$ cat config.mk
export PLATFORM = ihp-sg13g2
export DESIGN_NAME = i2s_rx_array
export DESIGN_NICKNAME = d
export VERILOG_FILES = /design/src/rtl/i2s_pkg.sv /design/src/rtl/vr_fifo.sv /design/src/rtl/i2s_rx_array.sv
export SDC_FILE = /design/constraint.sdc
export NUM_CORES = 1
export LEC_CHECK = 0
export BUFFER_PORTS_ARGS = -buffer_cell sg13g2_buf_2
export CORE_ASPECT_RATIO = 1.25
export CORE_MARGIN = 25
export CORE_UTILIZATION = 62
export DETAILED_ROUTE_END_ITERATION = 6
export PLACE_DENSITY = 0.85
export SYNTH_ARGS = -nofsm -noshare
export SYNTH_HDL_FRONTEND = slang
export SYNTH_SLANG_ARGS = --single-unit
$ cat constraint.sdc
create_clock -name clk -period 4.4 [get_ports clk]
set_input_delay 1.1 -clock clk [delete_from_list [all_inputs] [get_ports clk]]
set_output_delay 1.1 -clock clk [all_outputs]
set_load 0.01 [all_outputs]
$ cat src/rtl/i2s_pkg.sv
// Shared definitions for the multi-lane I2S capture front-end: slot encodings,
// overrun counter width and the frame-vector width helper.
package i2s_pkg;

  typedef enum logic {
    SLOT_LEFT  = 1'b0,
    SLOT_RIGHT = 1'b1
  } slot_e;

  localparam int OVR_CNT_W = 16;

  function automatic int frame_w(input int nch, input int dw);
    return nch * dw;
  endfunction

endpackage

$ cat src/rtl/vr_fifo.sv
// Small frame FIFO with push/full and pop/empty; the read port holds the last
// popped word while empty so downstream sees a stable value.
module vr_fifo #(
  parameter int WIDTH = 8,
  parameter int DEPTH = 2
) (
  input  logic             clk,
  input  logic             rst_n,
  input  logic             i_push,
  input  logic [WIDTH-1:0] i_wdata,
  output logic             o_full,
  input  logic             i_pop,
  output logic             o_empty,
  output logic [WIDTH-1:0] o_rdata
);

  localparam int AW = $clog2(DEPTH);

  logic [WIDTH-1:0] r_mem [DEPTH];
  logic [WIDTH-1:0] r_last;
  logic [AW:0]      r_wr;
  logic [AW:0]      r_rd;
  logic             w_do_pop;
  logic             w_do_push;

  assign o_empty   = (r_wr == r_rd);
  assign o_full    = (r_wr[AW] != r_rd[AW]) && (r_wr[AW-1:0] == r_rd[AW-1:0]);
  assign w_do_pop  = i_pop & ~o_empty;
  // A pop in the same cycle frees the head slot, so a push into a full FIFO is accepted.
  assign w_do_push = i_push & (~o_full | w_do_pop);
  assign o_rdata   = o_empty ? r_last : r_mem[r_rd[AW-1:0]];

  always_ff @(posedge clk or negedge rst_n) begin
    if (!rst_n) begin
      r_wr   <= '0;
      r_rd   <= '0;
      r_last <= '0;
      for (int i = 0; i < DEPTH; i++) r_mem[i] <= '0;
    end else begin
      if (w_do_push) begin
        r_mem[r_wr[AW-1:0]] <= i_wdata;
        r_wr                <= r_wr + 1'b1;
      end
      if (w_do_pop) begin
        r_last <= r_mem[r_rd[AW-1:0]];
        r_rd   <= r_rd + 1'b1;
      end
    end
  end

endmodule

$ cat src/rtl/i2s_rx_array.sv
// Multi-lane I2S receiver: one SCK/WS generator, per-lane MSB-first shifters,
// frame-vector FIFO on a valid/ready port, and saturating overrun accounting.
module i2s_rx_array
  import i2s_pkg::*;
#(
  parameter int NCH        = 4,
  parameter int DW         = 16,
  parameter int SLOT_BITS  = 32,
  parameter int PER_W      = 8,
  parameter int FIFO_DEPTH = 2
) (
  input  logic                         clk,
  input  logic                         rst_n,
  input  logic                         enable,
  input  logic [PER_W-1:0]             cfg_half_per,
  input  logic                         cfg_slot,
  input  logic [NCH-1:0]               cfg_ch_en,
  output logic                         sck,
  output logic                         ws,
  input  logic [NCH-1:0]               sd,
  output logic [frame_w(NCH,DW)-1:0]   dout,
  output logic                         dout_vld,
  input  logic                         dout_rdy,
  output logic                         overrun_pulse,
  output logic [OVR_CNT_W-1:0]         overrun_cnt
);

  localparam int FW = frame_w(NCH, DW);
  localparam int BW = $clog2(2 * SLOT_BITS);
  localparam logic [BW-1:0] B_LAST = BW'(2 * SLOT_BITS - 1);
  localparam logic [BW-1:0] SB     = BW'(SLOT_BITS);
  localparam logic [BW-1:0] K_LAST = BW'(DW);

  // Handshake: a frame moves out on any clk edge where dout_vld && dout_rdy;
  // dout is the FIFO head and stays put while dout_vld && !dout_rdy.

  logic                  r_en_d;
  logic [PER_W-1:0]      r_div;
  logic                  r_sck;
  logic [BW-1:0]         r_b;
  logic [PER_W-1:0]      r_half_per;
  slot_e                 r_slot;
  logic [NCH-1:0]        r_ch_en;
  logic [DW-1:0]         r_sh [NCH];
  logic                  r_ovr_pulse;
  logic [OVR_CNT_W-1:0]  r_ovr_cnt;

  logic [PER_W-1:0]      w_half;
  logic                  w_run;
  logic                  w_tick;
  logic                  w_rise;
  logic                  w_fall;
  logic                  w_hi;
  logic [BW-1:0]         w_k;
  logic                  w_samp;
  logic                  w_push;
  logic                  w_pop;
  logic                  w_full;
  logic                  w_empty;
  logic                  w_drop;
  logic [DW-1:0]         w_next [NCH];
  logic [FW-1:0]         w_frame;

  assign w_half = (r_half_per == '0) ? PER_W'(1) : r_half_per;
  // The first enabled cycle only latches config; the generator starts on the next one.
  assign w_run  = enable & r_en_d;
  assign w_tick = w_run & (r_div == (w_half - PER_W'(1)));
  assign w_rise = w_tick & ~r_sck;
  assign w_fall = w_tick & r_sck;
  assign w_hi   = (r_b >= SB);
  assign w_k    = w_hi ? (r_b - SB) : r_b;
  // Slot bit 0 is the I2S one-bit delay; bits 1..DW carry the word MSB first.
  assign w_samp = w_rise & (w_hi == (r_slot == SLOT_RIGHT)) &
                  (w_k >= BW'(1)) & (w_k <= K_LAST);
  assign w_push = w_samp & (w_k == K_LAST);
  assign w_pop  = dout_rdy & ~w_empty;
  assign w_drop = w_push & w_full & ~w_pop;

  always_comb begin
    w_frame = '0;
    for (int i = 0; i < NCH; i++) begin
      w_next[i] = {r_sh[i][DW-2:0], sd[i]};
      if (r_ch_en[i]) w_frame[i*DW +: DW] = w_next[i];
    end
  end

  always_ff @(posedge clk or negedge rst_n) begin
    if (!rst_n) begin
      r_en_d      <= 1'b0;
      r_div       <= '0;
      r_sck       <= 1'b0;
      r_b         <= '0;
      r_half_per  <= '0;
      r_slot      <= SLOT_LEFT;
      r_ch_en     <= '0;
      r_ovr_pulse <= 1'b0;
      r_ovr_cnt   <= '0;
      for (int i = 0; i < NCH; i++) r_sh[i] <= '0;
    end else begin
      r_en_d      <= enable;
      r_ovr_pulse <= w_drop;
      if (w_drop && (r_ovr_cnt != '1)) r_ovr_cnt <= r_ovr_cnt + 1'b1;

      if (!w_run) begin
        r_div <= '0;
        r_sck <= 1'b0;
        r_b   <= '0;
        for (int i = 0; i < NCH; i++) r_sh[i] <= '0;
        if (enable) begin
          r_half_per <= cfg_half_per;
          r_slot     <= slot_e'(cfg_slot);
          r_ch_en    <= cfg_ch_en;
        end
      end else begin
        if (w_tick) begin
          r_div <= '0;
          r_sck <= ~r_sck;
        end else begin
          r_div <= r_div + 1'b1;
        end
        if (w_fall) begin
          if (r_b == B_LAST) begin
            // Frame boundary: the only point where running config may change.
            r_b        <= '0;
            r_half_per <= cfg_half_per;
            r_slot     <= slot_e'(cfg_slot);
            r_ch_en    <= cfg_ch_en;
          end else begin
            r_b <= r_b + 1'b1;
          end
        end
        if (w_samp) begin
          for (int i = 0; i < NCH; i++) r_sh[i] <= w_next[i];
        end
      end
    end
  end

  vr_fifo #(
    .WIDTH (FW),
    .DEPTH (FIFO_DEPTH)
  ) u_fifo (
    .clk     (clk),
    .rst_n   (rst_n),
    .i_push  (w_push),
    .i_wdata (w_frame),
    .o_full  (w_full),
    .i_pop   (w_pop),
    .o_empty (w_empty),
    .o_rdata (dout)
  );

  assign sck           = r_sck;
  assign ws            = w_hi;
  assign dout_vld      = ~w_empty;
  assign overrun_pulse = r_ovr_pulse;
  assign overrun_cnt   = r_ovr_cnt;

endmodule

==> metrics, run 1 <==
endpoint type of the worst setup path=output port; via count=9,767; Worst-Skew Late Latency=0.31 ns; wire per inst=28.42 um; Top FF cell, synth=dfrbpq_1; clk_skew=0.008098 ns; vias in the first global route=10,140; ant diodes=0; critical path class=reg -> out; Setup TNS Final=0 ns; final hold violation count=0; drc violations=0; site row count=59; critical path fanouts, max=8; CP Capture Point=dout[62]; Post-Syn Nets=1,320; FF-to-FF End=u_fifo.r_mem[114]$_DFFE_PN0P_; CTS H-tree lvls=3; proportion of layout cells with a drive suffix above 1=10.60%; detailed placer's ending HPWL=32,120 um; Distinct cells, synth=32; required time of the critical path=3.30 ns; CTS tree=done; status=complete, no violations; worst-case clock buffer depth=3; Worst Tran Pin Value=0.5770 ns; Rel. slew slack=76.99%; Synth Area per Inst=19.55 sq um; global-route wire length before repair=68,180 um; CTS Buf Count=47; dpl cell area=26,520 sq um; Routed WL=42,890 um; Final Max Slew Viols=0; Post-CTS Hold Buffers=0; Clock power frac=36.6%; root buf cell=buf_8; # IOs=105; Crit-path slowest cell=nand2_1; initial antenna violation count=0; Setup Buffers After CTS=0; final cell count without fillers=1,509; Yosys reg bits=302; max-fanout violation count=0; Fillers=1,675; die area=63,840 sq um; WP data arrival=2.14 ns; Tmin final=3.238 ns; # Taps=0; cell depth of the worst flop-to-flop path=10; period utilization=73.59%; Die X=231.0 um; LEAKAGE=0.9370 uW; Yosys warnings=1; fin util=70.94%; gr usage total=8.758%; starting DRC count in detailed routing=508; vias per inst=6.472; VDD IR max=7.121 mV; fin area=28,550 sq um; Cells after Synth=1,299; CTS clk-pin slew, worst paths=0.03 ns; RSZ-0062 raised after global routing=no; Synth-to-Final Area Change=12.41%; GRT overflow=0; hold_ws=0.2817 ns; cells along the critical path=xnor2_1, nand2_1, buf_1, buf_1, buf_1, buf_1, mux2_1, buf_2; Die Y=276.3 um; Antenna Violating Nets Remaining=0; switching pwr=863.6 uW; CTS resizes=0; Final GP Congestion=0.4965; Net Sw Frac=14.16%; largest net degree at the start of global routing=9; sequential fraction of the synthesis area=58.24%; Flop pwr share=61.4%; starting density of the core=63.11%; Crit path top cell by count=buf_1; Hold Crit Class=reg -> reg; FF-to-FF Start=r_half_per[5]$_DFFE_PN0P_; router iterations before antenna repair=4; Placed Cells=1,459; Max Clk Rate=0.3089 GHz; max incr delay on CP=0.35 ns; P per Cell Area=213.6 nW/um^2; # port buffers=104; core area=40,250 sq um; Comb pwr share=1.9%; Setup violations, final=0; setup slack, reg-to-reg=1.69 ns; Sink Count=302; Post-Syn Area=25,400 sq um; Int Pwr=5234 uW; Final #Nets=1,529; Max-Cap Viols=0; type of origin of the critical path=register; first element of the critical path=u_fifo.r_rd[0]$_DFFE_PN0P_
-- critical path, delay by kind of cell, from the launching register on --
kind          cells  cell delay (ns)
buf+inv           5             0.87
simple gates      1             0.35
flops             1             0.29
mux               1             0.18
xor+xnor          1             0.13
-- worst min-delay path by stage --
stage,startpoint,end,slack (ns),cells past startpoint
global placement,u_fifo.r_mem[121]$_DFFE_PN0P_,u_fifo.r_mem[121]$_DFFE_PN0P_,0.27,2
finish,u_fifo.r_mem[89]$_DFFE_PN0P_,u_fifo.r_mem[89]$_DFFE_PN0P_,0.28,2
global route,u_fifo.r_mem[85]$_DFFE_PN0P_,u_fifo.r_mem[85]$_DFFE_PN0P_,0.29,2
CTS,u_fifo.r_mem[13]$_DFFE_PN0P_,u_fifo.r_mem[13]$_DFFE_PN0P_,0.28,2
floorplan,u_fifo.r_mem[100]$_DFFE_PN0P_,u_fifo.r_mem[100]$_DFFE_PN0P_,0.26,2
detailed placement,u_fifo.r_mem[117]$_DFFE_PN0P_,u_fifo.r_mem[117]$_DFFE_PN0P_,0.28,2
-- power groups by stage --
| stage | sequential [uW] | combinational, uW | clock [uW] |
|---|---|---|---|
| 2_1_floorplan | 3770 | 69.4 | 0 |
| 3_3_place_gp | 3780 | 112 | 0 |
| 3_5_place_dp | 3780 | 117 | 0 |
| 4_1_cts | 3750 | 118 | 2250 |
| 5_1_grt | 3750 | 130 | 2340 |
| 6_report | 3750 | 118 | 2230 |
-- state kept, by name (all words and copies together), names as in the netlist, 2 cells and up --
signal,cells
u_fifo.r_wr,2
r_sh,60
r_half_per,8
r_ch_en,4
r_div,8
u_fifo.r_mem,128
overrun_cnt,16
r_b,6
u_fifo.r_rd,2
u_fifo.r_last,64
-- cell usage after synthesis (5+ instances only) --
library cell  count  share of area, %
or3_1             8              0.40
buf_8             9              0.84
mux2_1          206                15
buf_2            17              0.61
nand4_1          10              0.43
dfrbpq_1        302                58
nand2_1         317               9.1
nand3_1          13              0.46
nand2b_1         16              0.57
nor3_1           14              0.50
xor2_1           11              0.63
a21oi_1          18              0.64
o21ai_1         187               6.7
buf_1            67               1.9
buf_4             9              0.51
nor4_1            5              0.21
inv_1            19              0.41
xnor2_1          23               1.3
nor2_1           22              0.63
-- placed cells by master, fill, tap and decap left out, drive strengths merged --
cell / Yosys / routed
buf: 102 / 311
and4: 2 / 2
a21oi: 19 / 19
dfrbpq: 302 / 302
and2: 4 / 4
nor3: 15 / 15
nand2b: 16 / 16
a221oi: 1 / 1
or4: 2 / 2
nor2: 22 / 22
o21ai: 187 / 187
nand2: 317 / 317
nand3: 13 / 13
xor2: 11 / 11
a21o: 3 / 3
and3: 1 / 1
or3: 8 / 8
xnor2: 23 / 23
nand4: 10 / 10
nand3b: 2 / 2
or2: 3 / 3
inv: 19 / 20
mux2: 206 / 206
nor2b: 3 / 3
a22oi: 2 / 2
nor4: 6 / 6
-- metal layers --
layer	track usage (%)	share of wire [%]	wire length (um)
Metal2	23.77	57	24410
Metal3	12.32	40	17180
Metal5	0	0.0070	3
Metal4	0.2232	3.0	1293
-- stage by stage --
step	setup slack (ns)	power (uW)
after global routing	0.9880	6215
after CTS	1.140	6110
after global placement	1.199	3888
after detailed placement	1.074	3893
after floorplan	1.916	3836
final	1.162	6098
-- logic make-up (layout without fill, tap and decap cells) --
| group | after synthesis | in the layout | synth area share [%] |
|---|---|---|---|
| compound gates | 212 | 212 | 7.671 |
| xor+xnor | 34 | 34 | 1.943 |
| buf+inv | 121 | 331 | 4.279 |
| flops | 302 | 302 | 58.24 |
| mux | 206 | 206 | 14.71 |
| simple gates | 424 | 424 | 13.15 |
-- area by class of cell --
class | count | area (sq um) | share of cell area, %
clock buffer | 49 | 2027 | 7.098
clock inverter | 1 | 7.258 | 0.02542
inverter | 19 | 103.4 | 0.3622
multi-input combinational | 876 | 9520 | 33.34
sequential | 302 | 14790 | 51.81
timing repair buffer | 262 | 2101 | 7.358
(Power assumes the default switching activity.)
==> run 2, diff against run 1 <==
--- a/config.mk
+++ b/config.mk
@@ -5,12 +5,13 @@
 export SDC_FILE = /design/constraint.sdc
 export NUM_CORES = 1
 export LEC_CHECK = 0
+export ABC_AREA = 1
 export BUFFER_PORTS_ARGS = -buffer_cell sg13g2_buf_2
 export CORE_ASPECT_RATIO = 1.25
 export CORE_MARGIN = 25
-export CORE_UTILIZATION = 62
+export CORE_UTILIZATION = 60
 export DETAILED_ROUTE_END_ITERATION = 6
-export PLACE_DENSITY = 0.85
+export PLACE_DENSITY = 0.82
 export SYNTH_ARGS = -nofsm -noshare
 export SYNTH_HDL_FRONTEND = slang
 export SYNTH_SLANG_ARGS = --single-unit
==> constraint.sdc (replaced) <==
create_clock -name clk -period 3.3 [get_ports clk]
set_input_delay 0.825 -clock clk [delete_from_list [all_inputs] [get_ports clk]]
set_output_delay 0.825 -clock clk [all_outputs]
set_load 0.01 [all_outputs]
==> run 2 against run 1 <==
Net effect: global-route usage rose by 0.063 points; final area is 7.0% higher; synthesized area up 7.8%; combinational power rose to 12 times the previous value; worst hold slack better by 0.0035 ns; sequential cell count is the same; die area up 9.0%; synthesized cell count up 38%; register-to-register slack worse by 0.76 ns.
==> metrics, run 2 <==
Synth-to-Final Area Change=11.58% (was 12.41%); VDD IR max=7.973 mV (was 7.121 mV); Setup TNS Final=0 ns (unchanged); FF-to-FF Start=r_half_per[1]$_DFFE_PN0P_ (was r_half_per[5]$_DFFE_PN0P_); Die X=241.0 um (was 231.0 um); max reg flops=128 (unchanged); core area=44,660 sq um (was 40,250 sq um); starting density of the core=61.29% (was 63.11%); WP data arrival=1.82 ns (was 2.14 ns); biggest regs=u_fifo.r_mem: 128 flops, u_fifo.r_last: 64 flops, r_sh: 60 flops (unchanged); top-area cell type share of the netlist area=54.05% (was 58.24%); Final Max Slew Viols=0 (unchanged); Final #Nets=2,054 (was 1,529); router iterations before antenna repair=4 (unchanged); commonest non-fill, non-tap cells in the layout=nand2_1, dfrbpq_1, inv_1 (was nand2_1, dfrbpq_1, mux2_1); Synth Area per Inst=15.31 sq um (was 19.55 sq um); global-route wire length before repair=75,580 um (was 68,180 um); endpoint type of the worst setup path=output port (unchanged); Post-Syn Area=27,370 sq um (was 25,400 sq um); CTS H-tree lvls=3 (unchanged); status=complete, no violations (unchanged); Worst Tran Pin Value=0.4108 ns (was 0.5770 ns); area occupied by multi-input gates=10,040 sq um (was 9520 sq um); hold_ws=0.2852 ns (was 0.2817 ns); Crit-path slowest cell=buf_1 (was nand2_1); critical path fanouts, max=8 (unchanged); initial antenna violation count=0 (unchanged); Distinct cells, synth=26 (was 32); critical path class=reg -> out (unchanged); Crit path top cell by count=buf_1 (unchanged); Reg area=14,790 sq um (unchanged); max incr delay on CP=0.25 ns (was 0.35 ns); die area=69,610 sq um (was 63,840 sq um); Yosys warnings=1 (unchanged); starting DRC count in detailed routing=761 (was 508); first element of the critical path=u_fifo.r_rd[0]$_DFFE_PN0P_ (unchanged); P per Cell Area=325.7 nW/um^2 (was 213.6 nW/um^2); CTS Buf Count=47 (unchanged); leading cell type in the layout, fill and taps excluded=nand2_1 (unchanged); CTS resizes=0 (unchanged); vias in the first global route=11,890 (was 10,140); Rel. slew slack=83.62% (was 76.99%); # IOs=105 (unchanged); Max-Cap Viols=0 (unchanged); clk_skew=0.005992 ns (was 0.008098 ns); CTS tree=done (unchanged); Setup violations, final=0 (unchanged); Sink Count=302 (unchanged); Final GP Congestion=0.4992 (was 0.4965); site row count=62 (was 59); Synth top cells by count=nand2_1, dfrbpq_1, inv_1, nand3_1, o21ai_1 (was nand2_1, dfrbpq_1, mux2_1, o21ai_1, buf_1); cells along the critical path=buf_1, buf_1, buf_1, buf_1, mux2_1, nand2_1, o21ai_1, buf_2 (was xnor2_1, nand2_1, buf_1, buf_1, buf_1, buf_1, mux2_1, buf_2); Most flops, register=u_fifo.r_mem (unchanged); type of origin of the critical path=register (unchanged); sequential fraction of the synthesis area=54.05% (was 58.24%); required time of the critical path=2.47 ns (was 3.30 ns); setup slack, reg-to-reg=0.93 ns (was 1.69 ns); root buf cell=buf_8 (unchanged); largest net degree at the start of global routing=9 (unchanged); ant diodes=0 (unchanged); final hold violation count=0 (unchanged); most instantiated library cell after synthesis=nand2_1 (unchanged); Cells after Synth=1,788 (was 1,299); # port buffers=104 (unchanged); FF-to-FF End=u_fifo.r_mem[50]$_DFFE_PN0P_ (was u_fifo.r_mem[114]$_DFFE_PN0P_); CTS clk-pin slew, worst paths=0.03 ns (about the same); Max Clk Rate=0.3785 GHz; Fillers=2,109 (was 1,675); via count=12,030 (was 9,767); vias per inst=5.915 (was 6.472); Die Y=288.8 um (was 276.3 um); RSZ-0062 raised after global routing=no (unchanged); Top FF cell, synth=dfrbpq_1 (unchanged); GRT overflow=0 (unchanged); max-fanout violation count=0 (unchanged); period utilization=80.06%; Yosys reg bits=302 (unchanged); Routed WL=47,210 um (was 42,890 um); worst-case clock buffer depth=3 (unchanged); detailed placer's ending HPWL=35,700 um (was 32,120 um); Worst-Skew Late Latency=0.31 ns (about the same); Hold Crit Class=reg -> reg (unchanged); Post-CTS Hold Buffers=0 (unchanged); post-synth top area cell=dfrbpq_1 (unchanged); dominant cells by area after synthesis=dfrbpq_1, nand2_1, nand3_1 (was dfrbpq_1, mux2_1, nand2_1); Antenna Violating Nets Remaining=0 (unchanged); CP Capture Point=dout[39] (was dout[62]); gr usage total=8.821% (was 8.758%); Post-Syn Nets=1,809 (was 1,320); LEAKAGE=1.069 uW (was 0.9370 uW); wire per inst=23.21 um (was 28.42 um); drc violations=0 (unchanged); # Taps=0 (unchanged); Tmin final=2.642 ns; Setup Buffers After CTS=0 (unchanged); proportion of layout cells with a drive suffix above 1=8.948% (was 10.60%); cell depth of the worst flop-to-flop path=17 (was 10)
==> run 2: metal layers <==
metal / wire [um] / track usage [%]
Metal2: 26490 / 23.58
Metal4: 1613 / 0.01230
Metal3: 19110 / 12.78
Metal5: 0 / 0
==> run 2: critical path: cells and delay by family (launching register included) <==
family | cells | cell delay [ns]
buffers and inverters | 5 | 0.98
AND/OR/NAND/NOR | 1 | 0.04
multiplexers | 1 | 0.23
AO/OA/AOI/OAI | 1 | 0.06
flip-flops | 1 | 0.19
==> run 2: worst min path at each step <==
stage | from | endpoint | slack (ns) | cells past startpoint
after floorplan | u_fifo.r_mem[100]$_DFFE_PN0P_ | u_fifo.r_mem[100]$_DFFE_PN0P_ | 0.26 | 2
after global placement | u_fifo.r_mem[32]$_DFFE_PN0P_ | u_fifo.r_mem[32]$_DFFE_PN0P_ | 0.27 | 2
after detailed placement | u_fifo.r_mem[73]$_DFFE_PN0P_ | u_fifo.r_mem[73]$_DFFE_PN0P_ | 0.28 | 2
after CTS | u_fifo.r_mem[97]$_DFFE_PN0P_ | u_fifo.r_mem[97]$_DFFE_PN0P_ | 0.29 | 2
after global routing | u_fifo.r_mem[43]$_DFFE_PN0P_ | u_fifo.r_mem[43]$_DFFE_PN0P_ | 0.30 | 2
final | u_fifo.r_mem[108]$_DFFE_PN0P_ | u_fifo.r_mem[108]$_DFFE_PN0P_ | 0.29 | 2
==> run 2: final cells by class <==
| type | count | area share (%) |
|---|---|---|
| Multi-Input combinational cell | 1148 | 32.88 |
| Inverter | 225 | 4.010 |
| Timing Repair Buffer | 309 | 8.009 |
| Sequential cell | 302 | 48.44 |
| Clock inverter | 1 | 0.02376 |
| Clock buffer | 49 | 6.636 |
==> run 2: logic make-up after synthesis <==
| kind of cell | Yosys count | share of synthesized area [%] |
|---|---|---|
| and+or+nand+nor | 859 | 24.59 |
| buffers and inverters | 338 | 9.261 |
| xor gates and xnor gates | 18 | 0.9546 |
| AOI/OAI and AO/OA | 207 | 6.901 |
| DFF | 302 | 54.05 |
| muxes | 64 | 4.243 |
==> run 2: report_power, final <==
group / total [uW] / internal (uW) / switching, uW
logic: 1400 / 559 / 842
clock network: 2990 / 1960 / 1040
registers: 5550 / 5480 / 70.6
total: 9950 / 8000 / 1950
==> run 2: through the flow <==
step | setup slack (ns) | area (sq um) | power, uW | cells | util (%)
global route | 0.5067 | 30540 | 10270 | 2034 | 68.38
CTS | 0.6326 | 30540 | 9981 | 2034 | 68.38
finish | 0.6581 | 30540 | 9947 | 2034 | 68.38
global placement | 0.6191 | 28510 | 6956 | 1984 | 63.83
floorplan | 1.107 | 27370 | 6467 | 1788 | -
detailed placement | 0.5388 | 28510 | 7006 | 1984 | 63.83
==> run 3, diff against run 2 <==
==> constraint.sdc (replaced) <==
create_clock -name clk -period 2.65 [get_ports clk]
set_input_delay 0.6625 -clock clk [delete_from_list [all_inputs] [get_ports clk]]
set_output_delay 0.6625 -clock clk [all_outputs]
set_load 0.01 [all_outputs]
==> run 3 against run 2 <==
Net effect: global-route usage rose by 0.11 points; wire length rose by 0.64%; sequential cell count did not move; highest routed layer unchanged.
==> metrics, run 3 (synthesis results as in run 2) <==
WP data arrival=1.72 ns (was 1.82 ns); vias per inst=5.891 (was 5.915); CTS H-tree lvls=3 (unchanged); cells along the critical path=buf_2, buf_1, buf_1, mux2_1, nand2_1, o21ai_1, buf_2 (was buf_1, buf_1, buf_1, buf_1, mux2_1, nand2_1, o21ai_1, buf_2); WL Metal3=19,030 um (was 19,110 um); CTS Buf Count=47 (unchanged); Reg area=14,790 sq um (unchanged); max-fanout violation count=0 (unchanged); Final Max Slew Viols=0 (unchanged); Most flops, register=u_fifo.r_mem (unchanged); type of origin of the critical path=register (unchanged); critical path fanouts, max=8 (unchanged); LEAKAGE=1.060 uW (was 1.069 uW); Crit path max-delay family=buffers and inverters (unchanged); Rel. slew slack=82.63% (was 83.62%); vias in the first global route=11,930 (was 11,890); router iterations before antenna repair=5 (was 4); via count=12,000 (was 12,030); gr usage total=8.936% (was 8.821%); VDD IR max=12.30 mV (was 7.973 mV); Die X=241.0 um (unchanged); leading cell type in the layout, fill and taps excluded=nand2_1 (unchanged); Worst-Skew Late Latency=0.31 ns (about the same); # IOs=105 (unchanged); Final #Nets=2,057 (was 2,054); starting density of the core=61.29% (unchanged); Worst Tran Pin Value=0.4355 ns (was 0.4108 ns); Fillers=2,123 (was 2,109); Placed Cells=1,987 (was 1,984); starting DRC count in detailed routing=633 (was 761); global-route wire length before repair=76,380 um (was 75,580 um); final cell count without fillers=2,037 (was 2,034); Die Y=288.8 um (unchanged); initial antenna violation count=0 (unchanged); Setup TNS Final=0 ns (unchanged); Setup Buffers After CTS=0 (unchanged); # Taps=0 (unchanged); Tmin final=2.385 ns; die area=69,610 sq um (unchanged); core area=44,660 sq um (unchanged); # port buffers=104 (unchanged); max incr delay on CP=0.30 ns (was 0.25 ns); site row count=62 (unchanged); final hold violation count=0 (unchanged); RSZ-0062 raised after global routing=no (unchanged); critical path class=reg -> out (unchanged); required time of the critical path=1.99 ns (was 2.47 ns); CTS clk-pin slew, worst paths=0.02 ns (was 0.03 ns); worst path bufs/invs=4 (was 5); largest net degree at the start of global routing=9 (unchanged); commonest non-fill, non-tap cells in the layout=nand2_1, dfrbpq_1, inv_1 (unchanged); endpoint type of the worst setup path=output port (unchanged); wire length on Metal4=1431 um (was 1613 um); Max-Cap Viols=0 (unchanged); Post-CTS Hold Buffers=0 (unchanged); status=complete, no violations (unchanged); Sink Count=302 (unchanged); wire per inst=23.33 um (was 23.21 um); Metal2 wire length=27,060 um (was 26,490 um); detailed placer's ending HPWL=35,890 um (was 35,700 um); CTS resizes=0 (unchanged); hold path cells=2 (unchanged); Max Clk Rate=0.4193 GHz; area occupied by multi-input gates=10,040 sq um (unchanged); cell depth of the worst flop-to-flop path=16 (was 17); period utilization=90.00%; Synth-to-Final Area Change=11.92% (was 11.58%); drc violations=0 (unchanged); ant diodes=0 (unchanged); GRT overflow=0 (unchanged); Crit-path slowest cell=dfrbpq_1 (was buf_1); critical path depth=7 (was 8); Routed WL=47,520 um (was 47,210 um); worst-case clock buffer depth=3 (unchanged); hold_ws=0.2829 ns (was 0.2852 ns); Setup violations, final=0 (unchanged); clk_skew=0.008472 ns (was 0.005992 ns); Antenna Violating Nets Remaining=0 (unchanged); biggest regs=u_fifo.r_mem: 128 flops, u_fifo.r_last: 64 flops, r_sh: 60 flops (unchanged); proportion of layout cells with a drive suffix above 1=9.867% (was 8.948%); CTS tree=done (unchanged); Final GP Congestion=0.5057 (was 0.4992); Hold Crit Class=reg -> reg (unchanged); root buf cell=buf_8 (unchanged); max reg flops=128 (unchanged); P per Cell Area=404.9 nW/um^2 (was 325.7 nW/um^2)
==> run 3: changes by cell type in the layout (fill, tap and decap cells not counted), sizes merged <==
cell,before,now
buf,358,361
==> run 3: final cells by class <==
class | instances | area share [%]
Timing Repair Buffer | 312 | 8.286
Sequential cell | 302 | 48.30
Multi-Input combinational cell | 1148 | 32.78
Clock inverter | 1 | 0.02369
Clock buffer | 49 | 6.616
Inverter | 225 | 3.998
==> run 3: where the power goes <==
group | internal, uW | switching, uW | total, uW
Sequential | 6830 | 102 | 6930
Combinational | 721 | 1050 | 1770
Clock | 2440 | 1270 | 3700
Total | 9980 | 2420 | 12400
==> run 3: worst min-delay path: cells and delay by family (launching register included) <==
family           cells  cell delay (ns)
flip-flops           1             0.17
AND/OR/NAND/NOR      2             0.08
==> run 3: path summary, 6_finish.rpt <==
check,slack (ns),start,to
max,0.26,u_fifo.r_rd[0]$_DFFE_PN0P_,dout[42]
min,0.28,u_fifo.r_mem[90]$_DFFE_PN0P_,u_fifo.r_mem[90]$_DFFE_PN0P_
max reg2reg,0.30,r_half_per[1]$_DFFE_PN0P_,u_fifo.r_mem[32]$_DFFE_PN0P_
min reg2reg,0.28,u_fifo.r_mem[90]$_DFFE_PN0P_,u_fifo.r_mem[90]$_DFFE_PN0P_
max in group asynchronous,1.26,rst_n,u_fifo.r_last[47]$_DFFE_PN0P_
min in group asynchronous,0.63,rst_n,u_fifo.r_mem[57]$_DFFE_PN0P_
==> run 3: stage by stage <==
step	setup WS, ns	cell area, sq um	power, uW	util, %
global route	0.02487	30630	12820	68.59
global placement	0.3626	28600	8693	64.04
finish	0.2649	30630	12400	68.59
detailed placement	0.2790	28600	8756	64.04
CTS	0.2259	30630	12450	68.59
floorplan	0.6197	27370	8053	-
==> run 3: routing by layer <==
layer | part of all wire (%) | GRT usage [%] | vias to the layer above
Metal5 | 0 | 0 | -
Metal4 | 3.0 | 0 | 0
Metal3 | 40 | 12.80 | 274
Metal2 | 57 | 24.08 | 5373
Metal1 | - | - | 6352
